`config.mk`:
```
export PLATFORM = asap7
export DESIGN_NAME = pulse2edge_stretcher
export DESIGN_NICKNAME = d
export VERILOG_FILES = /design/src/rtl/clk_manip_pkg.sv /design/src/rtl/p2e_pend_counter.sv /design/src/rtl/pulse2edge_stretcher.sv
export SDC_FILE = /design/constraint.sdc
export NUM_CORES = 1
export LEC_CHECK = 0
export ABC_AREA = 1
export BUFFER_PORTS_ARGS = -buffer_cell BUFx3_ASAP7_75t_R
export CAP_MARGIN = 20
export CORE_ASPECT_RATIO = 2
export CORE_MARGIN = 0.5
export CORE_UTILIZATION = 28
export CORNER = TC
export CTS_BUF_LIST = BUFx8_ASAP7_75t_R
export DETAILED_ROUTE_END_ITERATION = 16
export PLACE_DENSITY = 0.5
export SETUP_SLACK_MARGIN = 15.0
export SLEW_MARGIN = 20
export SYNTH_ARGS = -nofsm -noshare
export SYNTH_HDL_FRONTEND = slang
export SYNTH_HIERARCHICAL = 1
export SYNTH_MINIMUM_KEEP_SIZE = 0
export SYNTH_SLANG_ARGS = --single-unit
```
`constraint.sdc`:
```
# times in ps, capacitances in fF
create_clock -name clk -period 310 [get_ports clk]
set_input_delay 93 -clock clk [delete_from_list [all_inputs] [get_ports clk]]
set_output_delay 93 -clock clk [all_outputs]
set_load 2 [all_outputs]
```
`src/rtl/clk_manip_pkg.sv`:
```
// Shared types for the clock-manipulation pair; no logic, no latency.
package clk_manip_pkg;

  typedef enum logic [1:0] {
    P2E_IDLE = 2'd0,
    P2E_HIGH = 2'd1,
    P2E_LOW  = 2'd2
  } p2e_state_e;

  localparam int P2E_LEN_W_DEF  = 4;
  localparam int P2E_PEND_W_DEF = 3;

endpackage

```
`src/rtl/p2e_pend_counter.sv`:
```
// Saturating up/down counter of queued events; count updates one cycle after inc/dec.
// Simultaneous inc and dec leave the count unchanged; inc while full is ignored (caller flags the drop).
module p2e_pend_counter #(
  parameter int W = 3
) (
  input  logic         clk,
  input  logic         rst,
  input  logic         inc_i,
  input  logic         dec_i,
  output logic [W-1:0] count_o,
  output logic         full_o
);

  logic [W-1:0] count_q, count_d;

  always_comb begin
    count_d = count_q;
    if (inc_i && !dec_i && !full_o) begin
      count_d = count_q + W'(1);
    end else if (dec_i && !inc_i && (count_q != '0)) begin
      count_d = count_q - W'(1);
    end
  end

  always_ff @(posedge clk) begin
    if (rst) begin
      count_q <= '0;
    end else begin
      count_q <= count_d;
    end
  end

  assign count_o = count_q;
  assign full_o  = (count_q == {W{1'b1}});

endmodule

```
`src/rtl/pulse2edge_stretcher.sv`:
```
// Stretches fast-domain pulses into L-cycle high levels separated by L-cycle low gaps (edge_o rises 1 cycle after pulse_i).
// No backpressure: surplus pulses queue in the pending counter, and are dropped with a sticky overflow once it is full.
module pulse2edge_stretcher
  import clk_manip_pkg::*;
#(
  parameter int LEN_W  = P2E_LEN_W_DEF,
  parameter int PEND_W = P2E_PEND_W_DEF
) (
  input  logic              clk,
  input  logic              rst,
  input  logic              pulse_i,
  input  logic [LEN_W-1:0]  hold_len_i,
  input  logic              clear_ovf_i,
  output logic              edge_o,
  output logic              busy_o,
  output logic [PEND_W-1:0] pending_o,
  output logic              overflow_o
);

  p2e_state_e        state_q, state_d;
  logic [LEN_W-1:0]  cnt_q, cnt_d;
  logic [LEN_W-1:0]  len_m1;
  logic              ovf_q, ovf_d;
  logic              enq, deq, drop;
  logic              phase_done;
  logic              pend_full;
  logic [PEND_W-1:0] pend_cnt;

  // A zero hold length behaves as one cycle.
  assign len_m1     = (hold_len_i == '0) ? '0 : hold_len_i - LEN_W'(1);
  assign phase_done = (cnt_q == '0);

  always_comb begin
    state_d = state_q;
    cnt_d   = cnt_q;
    enq     = 1'b0;
    deq     = 1'b0;
    case (state_q)
      P2E_IDLE: begin
        if (pulse_i) begin
          state_d = P2E_HIGH;
          cnt_d   = len_m1;
        end
      end
      P2E_HIGH: begin
        enq = pulse_i;
        if (phase_done) begin
          state_d = P2E_LOW;
          cnt_d   = len_m1;
        end else begin
          cnt_d = cnt_q - LEN_W'(1);
        end
      end
      P2E_LOW: begin
        if (!phase_done) begin
          enq   = pulse_i;
          cnt_d = cnt_q - LEN_W'(1);
        end else if (pend_cnt != '0) begin
          // Replay a queued event; a pulse arriving now takes the freed slot.
          state_d = P2E_HIGH;
          cnt_d   = len_m1;
          deq     = 1'b1;
          enq     = pulse_i;
        end else if (pulse_i) begin
          state_d = P2E_HIGH;
          cnt_d   = len_m1;
        end else begin
          state_d = P2E_IDLE;
          cnt_d   = '0;
        end
      end
      default: begin
        state_d = P2E_IDLE;
        cnt_d   = '0;
      end
    endcase
  end

  assign drop = enq && pend_full && !deq;

  always_comb begin
    ovf_d = ovf_q;
    if (drop) begin
      ovf_d = 1'b1;
    end else if (clear_ovf_i) begin
      ovf_d = 1'b0;
    end
  end

  always_ff @(posedge clk) begin
    if (rst) begin
      state_q <= P2E_IDLE;
      cnt_q   <= '0;
      ovf_q   <= 1'b0;
    end else begin
      state_q <= state_d;
      cnt_q   <= cnt_d;
      ovf_q   <= ovf_d;
    end
  end

  p2e_pend_counter #(
    .W(PEND_W)
  ) u_pend (
    .clk    (clk),
    .rst    (rst),
    .inc_i  (enq),
    .dec_i  (deq),
    .count_o(pend_cnt),
    .full_o (pend_full)
  );

  assign edge_o     = (state_q == P2E_HIGH);
  assign busy_o     = (state_q != P2E_IDLE);
  assign pending_o  = pend_cnt;
  assign overflow_o = ovf_q;

endmodule
```
`asap7_excerpts/config.mk`:
```
# Excerpt of asap7/config.mk
# A value set with ?= is a default, which the design's own settings replace.
export DONT_USE_CELLS          = *x1p*_ASAP7* *xp*_ASAP7*
export DONT_USE_CELLS          += SDF* ICG*
export IO_PLACER_H             ?= M4
export IO_PLACER_V             ?= M5
export MIN_ROUTING_LAYER       ?= M2
export MIN_CLK_ROUTING_LAYER   ?= M4
export MAX_ROUTING_LAYER       ?= M7
```
`asap7_excerpts/tech.lef`:
```
# Excerpt of asap7/lef/asap7_tech_1x_201209.lef
LAYER M1
  TYPE ROUTING ;
  DIRECTION VERTICAL ;
  PITCH 0.036 ;
  WIDTH 0.018 ;
END M1
LAYER M2
  TYPE ROUTING ;
  DIRECTION HORIZONTAL ;
  WIDTH 0.018 ;
  PITCH 0.045 0.036 ;
END M2
LAYER M3
  TYPE ROUTING ;
  DIRECTION VERTICAL ;
  PITCH 0.036 ;
  WIDTH 0.018 ;
END M3
LAYER M4
  TYPE ROUTING ;
  DIRECTION HORIZONTAL ;
  PITCH 0.048 ;
  WIDTH 0.024 ;
END M4
LAYER M5
  TYPE ROUTING ;
  DIRECTION VERTICAL ;
  PITCH 0.048 ;
  WIDTH 0.024 ;
END M5
LAYER M6
  TYPE ROUTING ;
  DIRECTION HORIZONTAL ;
  PITCH 0.064 ;
  WIDTH 0.032 ;
END M6
LAYER M7
  TYPE ROUTING ;
  DIRECTION VERTICAL ;
  PITCH 0.064 ;
  WIDTH 0.032 ;
  TYPE ROUTING ;
  DIRECTION VERTICAL ;
END M7
# Excerpt of asap7/lef/asap7sc7p5t_28_R_1x_220121a.lef
SITE asap7sc7p5t
  CLASS CORE ;
  SIZE 0.054 BY 0.270 ;
END asap7sc7p5t
```
`asap7_excerpts/setRC.tcl`:
```
# Excerpt of asap7/setRC.tcl
# kohm/um and fF/um, for estimates until the routed wires are extracted.
set_layer_rc -layer M2 -resistance 4.62311E-02 -capacitance 1.84542E-01
set_layer_rc -layer M3 -resistance 3.63251E-02 -capacitance 1.53955E-01
set_layer_rc -layer M4 -resistance 2.03083E-02 -capacitance 1.89434E-01
set_layer_rc -layer M5 -resistance 1.93005E-02 -capacitance 1.71593E-01
set_layer_rc -layer M6 -resistance 1.18619E-02 -capacitance 1.76146E-01
set_layer_rc -layer M7 -resistance 1.25311E-02 -capacitance 1.47030E-01
set_wire_rc -signal -resistance 3.23151E-02 -capacitance 1.73323E-01
set_wire_rc -clock -resistance 5.13971E-02 -capacitance 1.44549E-01
```
`asap7_excerpts/cells.lib`:
```
/* Excerpt of the cell library that the flow read, with its values unchanged. It holds, for a
   selection of cell families, the type with the most instances after synthesis (run 1). Some cells
   of the worst setup path after layout (run 1) are included. Some of that path's arcs have their
   delay table, in full. Units and nominal conditions, the same in each file, are given once.
   Everything else is left out. */
/* asap7/lib/NLDM/asap7sc7p5t_AO_RVT_TT_nldm_211120.lib.gz */
library (asap7sc7p5t_AO_RVT_TT_nldm_211120) {
  delay_model : table_lookup;
  capacitive_load_unit (1,ff);
  leakage_power_unit : "1pW";
  time_unit : "1ps";
  voltage_unit : "1V";
  input_threshold_pct_fall : 50;
  input_threshold_pct_rise : 50;
  nom_temperature : 25;
  nom_voltage : 0.7;
  output_threshold_pct_fall : 50;
  output_threshold_pct_rise : 50;
  slew_lower_threshold_pct_fall : 10;
  slew_lower_threshold_pct_rise : 10;
  slew_upper_threshold_pct_fall : 90;
  slew_upper_threshold_pct_rise : 90;
  operating_conditions (PVT_0P7V_25C) {
    process : 1;
    temperature : 25;
    voltage : 0.7;
  }
  cell (AOI21x1_ASAP7_75t_R) {
    area : 0.11664;
    leakage_power () {
      value : 126.959;
    }
    pin (Y) {
      direction : output;
      function : "(!A1 * !B) + (!A2 * !B)";
    }
    pin (A1) {
      direction : input;
      capacitance : 1.11252;
    }
    pin (A2) {
      direction : input;
      capacitance : 0.963289;
    }
    pin (B) {
      direction : input;
      capacitance : 1.13437;
    }
  }
}
/* asap7/lib/NLDM/asap7sc7p5t_INVBUF_RVT_TT_nldm_220122.lib.gz */
library (asap7sc7p5t_INVBUF_RVT_TT_nldm_211120) {
  lu_table_template (delay_template_7x7_x1) {
    variable_1 : input_net_transition;
    variable_2 : total_output_net_capacitance;
  }
  cell (BUFx3_ASAP7_75t_R) {
    area : 0.08748;
    pin (Y) {
      direction : output;
      function : "A";
      timing () {
        related_pin : "A";
        timing_sense : positive_unate;
        timing_type : combinational;
        cell_rise (delay_template_7x7_x1) {
          index_1 ("5, 10, 20, 40, 80, 160, 320");
          index_2 ("1.44, 2.88, 5.76, 11.52, 23.04, 46.08, 92.16");
          values ( \
            "15.3359, 17.743, 21.9643, 29.8402, 45.2127, 75.7325, 136.685", \
            "17.108, 19.5031, 23.7218, 31.6066, 46.9681, 77.5072, 138.462", \
            "20.3993, 22.7706, 26.961, 34.7612, 50.1283, 80.6707, 141.619", \
            "25.6271, 28.069, 32.3295, 40.228, 55.5787, 85.9752, 146.954", \
            "32.6833, 35.2581, 39.5581, 47.4627, 62.842, 93.3083, 154.336", \
            "41.9449, 44.8229, 49.3642, 57.2867, 72.6131, 103.187, 164.469", \
            "53.6869, 56.99, 62.0785, 70.2437, 85.4655, 115.86, 176.886" \
          );
        }
      }
    }
    pin (A) {
      direction : input;
      capacitance : 0.62959;
    }
  }
  cell (INVx1_ASAP7_75t_R) {
    area : 0.04374;
    leakage_power () {
      value : 51.1588;
    }
    pin (Y) {
      direction : output;
      function : "!A";
    }
    pin (A) {
      direction : input;
      capacitance : 0.619928;
    }
  }
}
/* asap7/lib/NLDM/asap7sc7p5t_OA_RVT_TT_nldm_211120.lib.gz */
library (asap7sc7p5t_OA_RVT_TT_nldm_211120) {
  cell (OAI21x1_ASAP7_75t_R) {
    area : 0.11664;
    leakage_power () {
      value : 140.085;
    }
    pin (Y) {
      direction : output;
      function : "(!A1 * !A2) + (!B)";
    }
    pin (A1) {
      direction : input;
      capacitance : 1.1124;
    }
    pin (A2) {
      direction : input;
      capacitance : 0.952497;
    }
    pin (B) {
      direction : input;
      capacitance : 1.25069;
    }
  }
}
/* asap7/lib/NLDM/asap7sc7p5t_SEQ_RVT_TT_nldm_220123.lib */
library (asap7sc7p5t_SEQ_RVT_TT_nldm_220123) {
  cell (DFFHQNx1_ASAP7_75t_R) {
    area : 0.2916;
    leakage_power () {
      value : 229.737;
    }
    pin (QN) {
      direction : output;
      function : "IQN";
    }
    pin (CLK) {
      direction : input;
      capacitance : 0.474736;
    }
    pin (D) {
      direction : input;
      capacitance : 0.558822;
    }
    ff (IQN,IQNN) {
      clocked_on : "CLK";
      next_state : "!D";
    }
  }
}
/* asap7/lib/NLDM/asap7sc7p5t_SIMPLE_RVT_TT_nldm_211120.lib.gz */
library (asap7sc7p5t_SIMPLE_RVT_TT_nldm_211120) {
  lu_table_template (delay_template_7x7_x1) {
    variable_1 : input_net_transition;
    variable_2 : total_output_net_capacitance;
  }
  cell (AND2x2_ASAP7_75t_R) {
    area : 0.08748;
    pin (Y) {
      direction : output;
      function : "(A * B)";
      timing () {
        related_pin : "B";
        timing_sense : positive_unate;
        timing_type : combinational;
        cell_fall (delay_template_7x7_x1) {
          index_1 ("5, 10, 20, 40, 80, 160, 320");
          index_2 ("1.44, 2.88, 5.76, 11.52, 23.04, 46.08, 92.16");
          values ( \
            "19.0076, 22.1021, 27.4, 37.0981, 55.9564, 93.4625, 168.359", \
            "20.6979, 23.8095, 29.1045, 38.8141, 57.6798, 95.1968, 170.106", \
            "24.3725, 27.4639, 32.7735, 42.4365, 61.305, 98.8263, 173.737", \
            "30.8326, 34.0313, 39.3245, 49.0644, 67.8802, 105.382, 180.273", \
            "39.9316, 43.3393, 48.9381, 58.8166, 77.7734, 115.191, 190.062", \
            "52.7046, 56.5145, 62.5248, 72.6568, 91.5942, 129.17, 203.843", \
            "70.514, 74.9035, 81.5415, 92.181, 111.274, 148.692, 223.792" \
          );
        }
      }
    }
    pin (A) {
      direction : input;
      capacitance : 0.483326;
    }
    pin (B) {
      direction : input;
      capacitance : 0.526322;
    }
  }
  cell (NAND2x1_ASAP7_75t_R) {
    area : 0.08748;
    leakage_power () {
      value : 91.2355;
    }
    pin (Y) {
      direction : output;
      function : "(!A) + (!B)";
    }
    pin (A) {
      direction : input;
      capacitance : 0.990183;
    }
    pin (B) {
      direction : input;
      capacitance : 0.990331;
    }
  }
}
```
# The excerpt's cells in the synthesized netlist (run 1)
# synth_cells_by_type
cell,n,area_um2
AOI21x1,17,1.983
INVx1,16,0.700
NAND2x1,14,1.225
DFFHQNx1,10,2.916
OAI21x1,9,1.050
AND2x2,4,0.350
types not in the excerpt (15),46,4.782
all cells,116,13.005

# Cell delays on the worst setup path of the routed design (run 1)
# Extracted parasitics: loads include the wires, and delays are computed at the effective capacitance, not at the whole load.
# layout_launch
kind,register to output
launch_clock_arrival_ps,42.1
# layout_arcs
cell,pins,edges,wire_delay_in_ps,in_slew_ps,fanout,output_load_fF,cell_delay_ps,out_arrival_ps
DFFHQNx1,CLK->QN,rise->fall,0.0,11.4,5,5.11,70.6,112.7
AND2x2,B->Y,fall->fall,0.4,51.3,2,1.36,33.2,146.3
INVx1,A->Y,fall->rise,0.1,10.9,4,4.25,22.9,169.2
BUFx3,A->Y,rise->rise,0.6,41.5,1,2.10,27.0,196.8
# layout_path_end
arrival_time_ps,196.9
t_required_ps,217.0
setup_slack_ps,20.1

==> results of run 1 <==
==> Yosys cell counts (2+ instances only) <==
library cell	n
DFFHQNx1	10
NAND2x1	14
AO21x1	8
NAND2x2	3
OA21x2	5
NAND3x1	2
AND3x1	3
INVx2	5
AOI21x1	17
NOR2x2	4
AND2x2	4
NOR2x1	8
OAI21x1	9
XOR2x2	2
INVx1	16
==> stage by stage <==
step           instance area (µm²)  hold WS (ps)
2_1_floorplan                13.12         67.57
3_3_place_gp                 17.10         68.91
3_5_place_dp                 17.10         69.50
4_1_cts                      17.90         69.89
5_1_grt                      18.68         72.95
6_report                     18.68         69.50
==> power breakdown <==
part / internal [mW] / switching (mW)
registers: 0.0661 / 0.0143
clock network: 0.0434 / 0.0147
logic: 0.141 / 0.173
==> kinds of logic (layout without fill, tap and decap cells) <==
| kind of cell | after synthesis | count (layout) | share of synthesized area, % |
|---|---|---|---|
| buffers and inverters | 23 | 56 | 8.744 |
| AO/OA/AOI/OAI | 39 | 39 | 32.62 |
| XOR/XNOR | 3 | 3 | 3.700 |
| flip-flops | 10 | 10 | 22.42 |
| AND/OR/NAND/NOR | 41 | 41 | 32.51 |
==> sequential cells by signal, indices dropped and copies added, names as in the netlist <==
signal          count
cnt_q               4
u_pend/count_o      3
state_q             2
overflow_o          1
==> worst register-to-register path: stages, from the launching register on <==
cell and delay (ps):
DFFHQNx1 71, INVx2 19, NOR2x2 17, OR2x6 32, NAND2x2 13, AOI21x1 22, BUFx3 27, NOR2x2 11
OAI21x1 15, NAND2x2 18, OAI21x1 16, NOR2x2 12
==> how the worst min path moves through the flow <==
stage                                       start  slack (ps)                      end  cells past startpoint
after CTS                 overflow_o$_SDFFE_PP0P_          70  overflow_o$_SDFFE_PP0P_                      2
after detailed placement  overflow_o$_SDFFE_PP0P_          70  overflow_o$_SDFFE_PP0P_                      2
final                     overflow_o$_SDFFE_PP0P_          70  overflow_o$_SDFFE_PP0P_                      2
after global placement    overflow_o$_SDFFE_PP0P_          69  overflow_o$_SDFFE_PP0P_                      2
after global routing      overflow_o$_SDFFE_PP0P_          73  overflow_o$_SDFFE_PP0P_                      2
after floorplan           overflow_o$_SDFFE_PP0P_          68  overflow_o$_SDFFE_PP0P_                      2
==> per-layer routing <==
layer	GRT usage (%)	part of all wire, %	vias to the layer above
M3	13.87	63	25
M5	2.256	4.0	0
M4	1.153	3.2	10
M1	-	-	435
M2	8.647	30	503
M7	0	0	-
M6	0	0	0
==> final cells by class <==
class	count	area (µm²)
Fill cell	254	26.23
Timing Repair Buffer	30	2.624
Sequential cell	10	2.931
Clock buffer	4	0.6998
Inverter	22	1.123
Tap cell	70	2.041
Multi-Input combinational cell	83	9.258
==> timing repair <==
item,CTS,global route
setup buffers,1,6
endpoints found under the setup margin,3,3
gates resized for setup,1,5
pin swaps,2,8
hold endpoints to repair,0,0
==> placed cells by master, fill, tap and decap left out, types with 2 or more instances in the layout <==
| cell | count |
|---|---|
| XOR2x2 | 2 |
| AOI21x1 | 17 |
| NOR2x2 | 8 |
| OA21x2 | 5 |
| NOR2x1 | 4 |
| INVx2 | 7 |
| NAND2x2 | 3 |
| BUFx8 | 4 |
| AND3x1 | 2 |
| NAND2x1 | 14 |
| AND2x2 | 3 |
| AO21x1 | 8 |
| OAI21x1 | 9 |
| NAND3x1 | 2 |
| DFFHQNx1 | 9 |
| BUFx3 | 30 |
| INVx1 | 13 |
| INVx3 | 2 |
==> flow_metrics.tcl, run 1 <==
set metrics [dict create \
    post-route-util_pct 41.59 \
    reg2reg_to "u_pend/count_o[2]$_SDFFE_PP0P_" \
    hold_buffers 0 \
    required_ps 217 \
    syn_inst 116 \
    power_mw 0.4533 \
    critical_path_buf_inv_count 2 \
    m4_length_um 8 \
    cts.sinks 10 \
    tritoncts "built" \
    yosysWarnings 33 \
    cts_buffer_depth 2 \
    core_area_um2 44.91 \
    start_util_pct 28.96 \
    cap_violations 0 \
    critPathCaptureType "output port" \
    yosysSeqAreaShare_pct 22.42 \
    h-tree-depth 1 \
    finalMaxSlewViolations 0 \
    fp-row-count 35 \
    post_route_cells_drive_above_1_share_pct 46.98 \
    drtAntennaViolNets 0 \
    setup_ws_ps 20.08 \
    synth_nets 124 \
    slowest_stage "DFFHQNx1" \
    grt_overflow 0 \
    status "completed" \
    io_pins 14 \
    ys_types 21 \
    track_usage_pct 5.485 \
    cts_root_buf "BUFx8" \
    vdd_drop_max_mv 6.203 \
    m3_wirelength_um 155 \
    r2r.worst_path.cells 11 \
    grt_pass1_wl_um 424 \
    worst_slew_pin_slew_ps 56.99 \
    timing.rr.start "state_q[0]$_SDFFE_PP0P_" \
    chipWidth_um 5.819 \
    dieHeight_um 10.64 \
    wl_m2_um 74 \
    area_growth_pct 43.61 \
    clk_latency_ps 42 \
    vias 973 \
    crit_family "flip-flops" \
    grt_max_degree 10 \
    finalHoldViolations 0 \
    placedCellCount 208 \
    port_buffers 13 \
    yosysTopAreaCell "DFFHQNx1" \
    die_area_um2 61.90 \
    dp_slack_ps 6.032 \
    synth_top_area_share_pct 22.42 \
    synth_area_leaders "DFFHQNx1 (22%), AOI21x1 (15%), NAND2x1 (9.4%)" \
    max_stage_delay_ps 71 \
    ys.flop_type "DFFHQNx1" \
    place.gp.congestion 0.5159 \
    critPathMaxFanout 5 \
    grt_pass1_vias 1028 \
    relSlewSlack_pct 82.19 \
    skew_ps 0.9988 \
    routed_via_density 4.443 \
    endpoint "busy_o" \
    synth-seq-cells 10 \
    critical_path_class "flop to output port" \
    crit_chain "AND2x2 > INVx1 > BUFx3" \
    netlist_area_um2 13.01 \
    drt_iter0_markers 7 \
    tns_ps 0 \
    fin_crit_sh_pct 93.52 \
    drc 0 \
    wl_per_cell_um 1.132 \
    fmax_mhz 3449 \
    critical_path_cell_count 3 \
    min_period_ps 289.9 \
    avgSynthCellArea_um2 0.1121 \
    async_flop_share_pct 0 \
    critPathLaunchType "flop" \
    fin_cells 219 \
    n_antenna_cell 0 \
    wl_um 248 \
    arrival_ps 197 \
    hpwl_um 219 \
    rrSetupSlack_ps 25 \
    powerDensity_nw_per_um2 24270 \
    dr.pass1.iters 2 \
    finalSetupViolCount 0 \
    cts_buffers 3 \
    grt_setup_unrepaired "yes" \
    final_nets 158 \
    clk_pin_slew_ps 11 \
    worstSetupStartpoint "state_q[0]$_SDFFE_PP0P_" \
    min_path_type "flop to flop" \
    p_leak_nw 16.12 \
]
No activity file was read; power rests on OpenSTA's default activity.
==> inputs of run 2 (changes only) <==
CELL_PAD_IN_SITES_DETAIL_PLACEMENT = 0   (was unset)
CELL_PAD_IN_SITES_GLOBAL_PLACEMENT = 1   (was unset)
PLACE_DENSITY = 0.59   (was 0.5)
clock period = 360 ps   (was 310 ps; I/O delays follow)
==> flow_metrics.tcl, run 2 (synthesis gave the netlist of run 1 again) <==
set metrics [dict create \
    routed_via_density 4.400 \
    finalMaxSlewViolations 0 \
    largest_reg_flops 4 \
    grt_pass1_vias 983 \
    clkPwrFrac_pct 14.6 \
    post_route_cells_drive_above_1_share_pct 34.81 \
    m3_wirelength_um 157 \
    switchingPower_mw 0.1640 \
    p_leak_nw 13.52 \
    top_register "cnt_q" \
    wl_um 238 \
    drc 0 \
    placed_cell_area_um2 16.37 \
    critPathCaptureType "flop" \
    clk_latency_ps 43 \
    hpwl_um 218.4 \
    drtAntennaViolNets 0 \
    use_m2_pct 8.516 \
    powerDensity_nw_per_um2 20270 \
    layout_commonest_cell "AOI21x1" \
    arrival_ps 345 \
    start_util_pct 28.96 \
    cts_root_buf "BUFx8" \
    setup_ws_ps 45.47 \
    dp_slack_ps 40.32 \
    dr.pass1.iters 2 \
    combPwrFrac_pct 65.2 \
    required_ps 391 \
    finalInstanceArea_um2 17.07 \
    grt_busiest_layer "M3" \
    tns_ps 0 \
    critical_path_class "flop to flop" \
    area_growth_pct 31.28 \
    seqPwrFrac_pct 20.2 \
    mostFrequentLayoutCells "AOI21x1 (17), INVx1 (16), BUFx3 (16), NAND2x1 (14), DFFHQNx1 (10)" \
    fin_crit_sh_pct 87.37 \
    io_pins 14 \
    worst_slew_pin_slew_ps 56.84 \
    h-tree-depth 1 \
    cts_buffers 3 \
    p_int_mw 0.1821 \
    hold_ws_ps 69.56 \
    grt_setup_unrepaired "no" \
    min_period_ps 314.5 \
    wl_m2_um 69 \
    cap_violations 0 \
    postCtsSetupBuffers 0 \
    fp-row-count 35 \
    clk_pin_slew_ps 12 \
    cts.sinks 10 \
    core_area_um2 44.91 \
    grt_pass1_wl_um 423 \
    wl_per_cell_um 1.161 \
    fmax_mhz 3179 \
    critPathLaunchType "flop" \
    grt_max_degree 10 \
    track_usage_pct 5.496 \
    port_buffers 13 \
    grt_use_m4_pct 1.018 \
    post_cts_resized 0 \
    vdd_drop_max_mv 4.473 \
    placedCellCount 201 \
    drt_iter0_markers 7 \
    fin_cells 205 \
    final_nets 144 \
    use_m3_pct 14.47 \
    skew_ps 1.310 \
    hold_buffers 0 \
    relSlewSlack_pct 82.24 \
    status "completed" \
    critPathMaxFanout 5 \
    vias 902 \
    m4_length_um 5 \
    tritoncts "built" \
    chipWidth_um 5.819 \
    die_area_um2 61.90 \
    dieHeight_um 10.64 \
    swShare_pct 47.38 \
    finalHoldViolations 0 \
    grt_overflow 0 \
    n_antenna_cell 0 \
    place.gp.congestion 0.5226 \
    finalSetupViolCount 0 \
    cts_buffer_depth 2 \
    min_path_type "flop to flop" \
]
[run 2: changes by cell type in the layout (fill, tap and decap cells not counted), sizes merged]
cell / change
BUF: -14
[run 2: cell type report]
| cell class | count | area [µm²] |
|---|---|---|
| Fill cell | 257 | 27.83 |
| Clock buffer | 4 | 0.6998 |
| Timing Repair Buffer | 16 | 1.400 |
| Tap cell | 70 | 2.041 |
| Sequential cell | 10 | 2.916 |
| Multi-Input combinational cell | 83 | 8.952 |
| Inverter | 22 | 1.064 |
[run 2: per-layer routing]
layer  up-vias  part of all wire [%]
M7           -                     0
M6           0                     0
M5           0                   2.1
M4           8                   2.1
M3          18                    66
M2         469                    29
M1         407                     -
[run 2: path summary, 6_finish.rpt]
| path | startpoint | to | slack, ps | cells after the start |
|---|---|---|---|---|
| worst max-delay path | state_q[0]$_SDFFE_PP0P_ | u_pend/count_o[2]$_SDFFE_PP0P_ | 45 | 11 |
| worst min-delay path | overflow_o$_SDFFE_PP0P_ | overflow_o$_SDFFE_PP0P_ | 70 | 2 |
| worst max register to register | state_q[0]$_SDFFE_PP0P_ | u_pend/count_o[2]$_SDFFE_PP0P_ | 45 | 11 |
| worst min register to register | overflow_o$_SDFFE_PP0P_ | overflow_o$_SDFFE_PP0P_ | 70 | 2 |
[run 2: power groups by stage]
| stage | Sequential [mW] | Clock [mW] | Combinational [mW] |
|---|---|---|---|
| floorplan | 0.0761 | 0 | 0.181 |
| global placement | 0.0706 | 0 | 0.228 |
| detailed placement | 0.0709 | 0 | 0.227 |
| CTS | 0.0699 | 0.0512 | 0.228 |
| global route | 0.0710 | 0.0526 | 0.237 |
| finish | 0.0699 | 0.0506 | 0.226 |
[run 2: critical path, cell delays in order, from the launching register on]
cell and delay (ps):
DFFHQNx1 72, INVx2 13, NOR2x1 26, OR2x6 34, NAND2x2 14, AOI21x1 27, INVx1 21, NOR2x1 26
OAI21x1 21, NAND2x2 19, OAI21x1 16, NOR2x2 12
[run 2: stage by stage]
| stage | util (%) | power [mW] |
|---|---|---|
| after floorplan | - | 0.2572 |
| after global placement | 36.46 | 0.2986 |
| after detailed placement | 36.46 | 0.2984 |
| after CTS | 38.02 | 0.3492 |
| after global routing | 38.02 | 0.3606 |
| final | 38.02 | 0.3461 |
==> inputs of run 3 (changes only) <==
==> constraint.sdc (replaced) <==
# times in ps, capacitances in fF
create_clock -name clk -period 360 [get_ports clk]
set_input_delay 18 -clock clk [delete_from_list [all_inputs] [get_ports clk]]
set_output_delay 18 -clock clk [all_outputs]
set_load 2 [all_outputs]
==> flow_metrics.tcl, run 3 (synthesis gave the netlist of run 1 again) <==
set metrics [dict create \
    io_pins 14 \
    vdd_drop_max_mv 4.477 \
    grt_setup_unrepaired "no" \
    port_buffers 13 \
    wl_m2_um 69 \
    wl_per_cell_um 1.155 \
    area_growth_pct 31.84 \
    r2r.worst_path.cells 11 \
    rrSetupSlack_ps 46 \
    clk_pin_slew_ps 12 \
    critPathLaunchType "flop" \
    cts_buffers 3 \
    cts.sinks 10 \
    vias 914 \
    chipWidth_um 5.819 \
    top_register "cnt_q" \
    layout_commonest_cell "AOI21x1" \
    final_nets 145 \
    h-tree-depth 1 \
    dr.pass1.iters 2 \
    powerDensity_nw_per_um2 20190 \
    tritoncts "built" \
    place.gp.congestion 0.5226 \
    post_cts_resized 0 \
    core_area_um2 44.91 \
    fmax_mhz 3182 \
    drtAntennaViolNets 0 \
    arrival_ps 345 \
    grt_overflow 0 \
    required_ps 391 \
    worst_slew_pin_slew_ps 56.89 \
    m3_wirelength_um 157 \
    skew_ps 1.260 \
    track_usage_pct 5.508 \
    min_period_ps 314.2 \
    drc 0 \
    wl_um 238 \
    grt_max_degree 10 \
    fin_crit_sh_pct 87.29 \
    critical_path_class "flop to flop" \
    timing.rr.start "state_q[0]$_SDFFE_PP0P_" \
    relSlewSlack_pct 82.22 \
    post_route_cells_drive_above_1_share_pct 35.29 \
    tns_ps 0 \
    status "completed" \
    post-route-util_pct 38.18 \
    m4_length_um 5 \
    drt_iter0_markers 7 \
    reg2reg_to "u_pend/count_o[2]$_SDFFE_PP0P_" \
    whs_endpoint "overflow_o$_SDFFE_PP0P_" \
    cap_violations 0 \
    finalSetupViolCount 0 \
    start_util_pct 28.96 \
    cts_buffer_depth 2 \
    routed_via_density 4.437 \
    dieHeight_um 10.64 \
    crit_chain "INVx2 > NOR2x1 > OR2x6 > NAND2x2 > AOI21x1 > INVx1 > NOR2x1 > OAI21x1 > NAND2x2 > OAI21x1 > NOR2x2" \
    max_stage_delay_ps 72 \
    die_area_um2 61.90 \
    cts_root_buf "BUFx8" \
    min_delay_path_depth 3 \
    finalHoldViolations 0 \
    largest_reg_flops 4 \
    mostFrequentLayoutCells "AOI21x1 (17), INVx1 (16), BUFx3 (16), NAND2x1 (14), DFFHQNx1 (10)" \
    p_leak_nw 13.59 \
    slowest_stage "DFFHQNx1" \
    clk_latency_ps 42 \
    critPathMaxFanout 5 \
    n_antenna_cell 0 \
    fp-row-count 35 \
    finalMaxSlewViolations 0 \
    hpwl_um 218.4 \
    grt_pass1_vias 981 \
    hp-start "clear_ovf_i" \
    grt_pass1_wl_um 424 \
    min_path_type "input pin to flop" \
    critPathCaptureType "flop" \
]
-- run 3: layer usage --
layer,GRT usage [%],up-vias,part of all wire [%]
M3,14.47,18,66
M4,1.018,8,2.1
M6,0,0,0
M7,0,-,0
M2,8.579,479,29
M1,-,409,-
M5,1.777,0,2.1
-- run 3: worst max-delay path: cells and delay by family, from the launching register on --
kind	cells	cell delay, ps
buffers and inverters	2	34
AO/OA/AOI/OAI	3	64
AND/OR/NAND/NOR	6	130
flip-flops	1	72
-- run 3: repair_timing --
item                                   in CTS  in global routing
setup buffers                               0                  0
hold buffers                                1                  0
endpoints found under the hold margin       4                  0
-- run 3: how the worst max path moves through the flow --
stage | startpoint | end | cells after the start
final | state_q[0]$_SDFFE_PP0P_ | u_pend/count_o[2]$_SDFFE_PP0P_ | 11
after global routing | state_q[0]$_SDFFE_PP0P_ | u_pend/count_o[1]$_SDFFE_PP0P_ | 11
after detailed placement | state_q[0]$_SDFFE_PP0P_ | u_pend/count_o[2]$_SDFFE_PP0P_ | 11
after global placement | state_q[0]$_SDFFE_PP0P_ | u_pend/count_o[2]$_SDFFE_PP0P_ | 11
after CTS | state_q[0]$_SDFFE_PP0P_ | u_pend/count_o[2]$_SDFFE_PP0P_ | 11
after floorplan | u_pend/count_o[0]$_SDFFE_PP0P_ | u_pend/count_o[2]$_SDFFE_PP0P_ | 11
-- run 3: final cells by class --
type | instances | area (µm²)
inverters | 22 | 1.064
clock buffers | 4 | 0.6998
well taps | 70 | 2.041
multi-input cells | 83 | 8.952
fillers | 258 | 27.76
flip-flops and latches | 10 | 2.916
repair buffers | 17 | 1.473
-- run 3: per-stage QoR --
| step | total power [mW] | std cells | cell area [µm²] | hold WS, ps | worst slack, ps |
|---|---|---|---|---|---|
| 4_1_cts | 0.3494 | 206 | 17.15 | 0.5527 | 45.02 |
| 3_3_place_gp | 0.2986 | 201 | 16.37 | 42.28 | 43.89 |
| 3_5_place_dp | 0.2984 | 201 | 16.37 | 43.22 | 40.32 |
| 2_1_floorplan | 0.2572 | 116 | 13.01 | 12.71 | 38.24 |
| 6_report | 0.3462 | 206 | 17.15 | 1.056 | 45.75 |
| 5_1_grt | 0.3608 | 206 | 17.15 | 1.432 | 31.77 |
-- run 3: where the power goes --
part / switching (mW) / leakage [nW] / total, mW / internal, mW
combinational: 0.137 / 10.4 / 0.226 / 0.0884
sequential: 0.0134 / 2.25 / 0.0699 / 0.0565
clock: 0.0131 / 0.955 / 0.0506 / 0.0374
total: 0.164 / 13.6 / 0.346 / 0.182
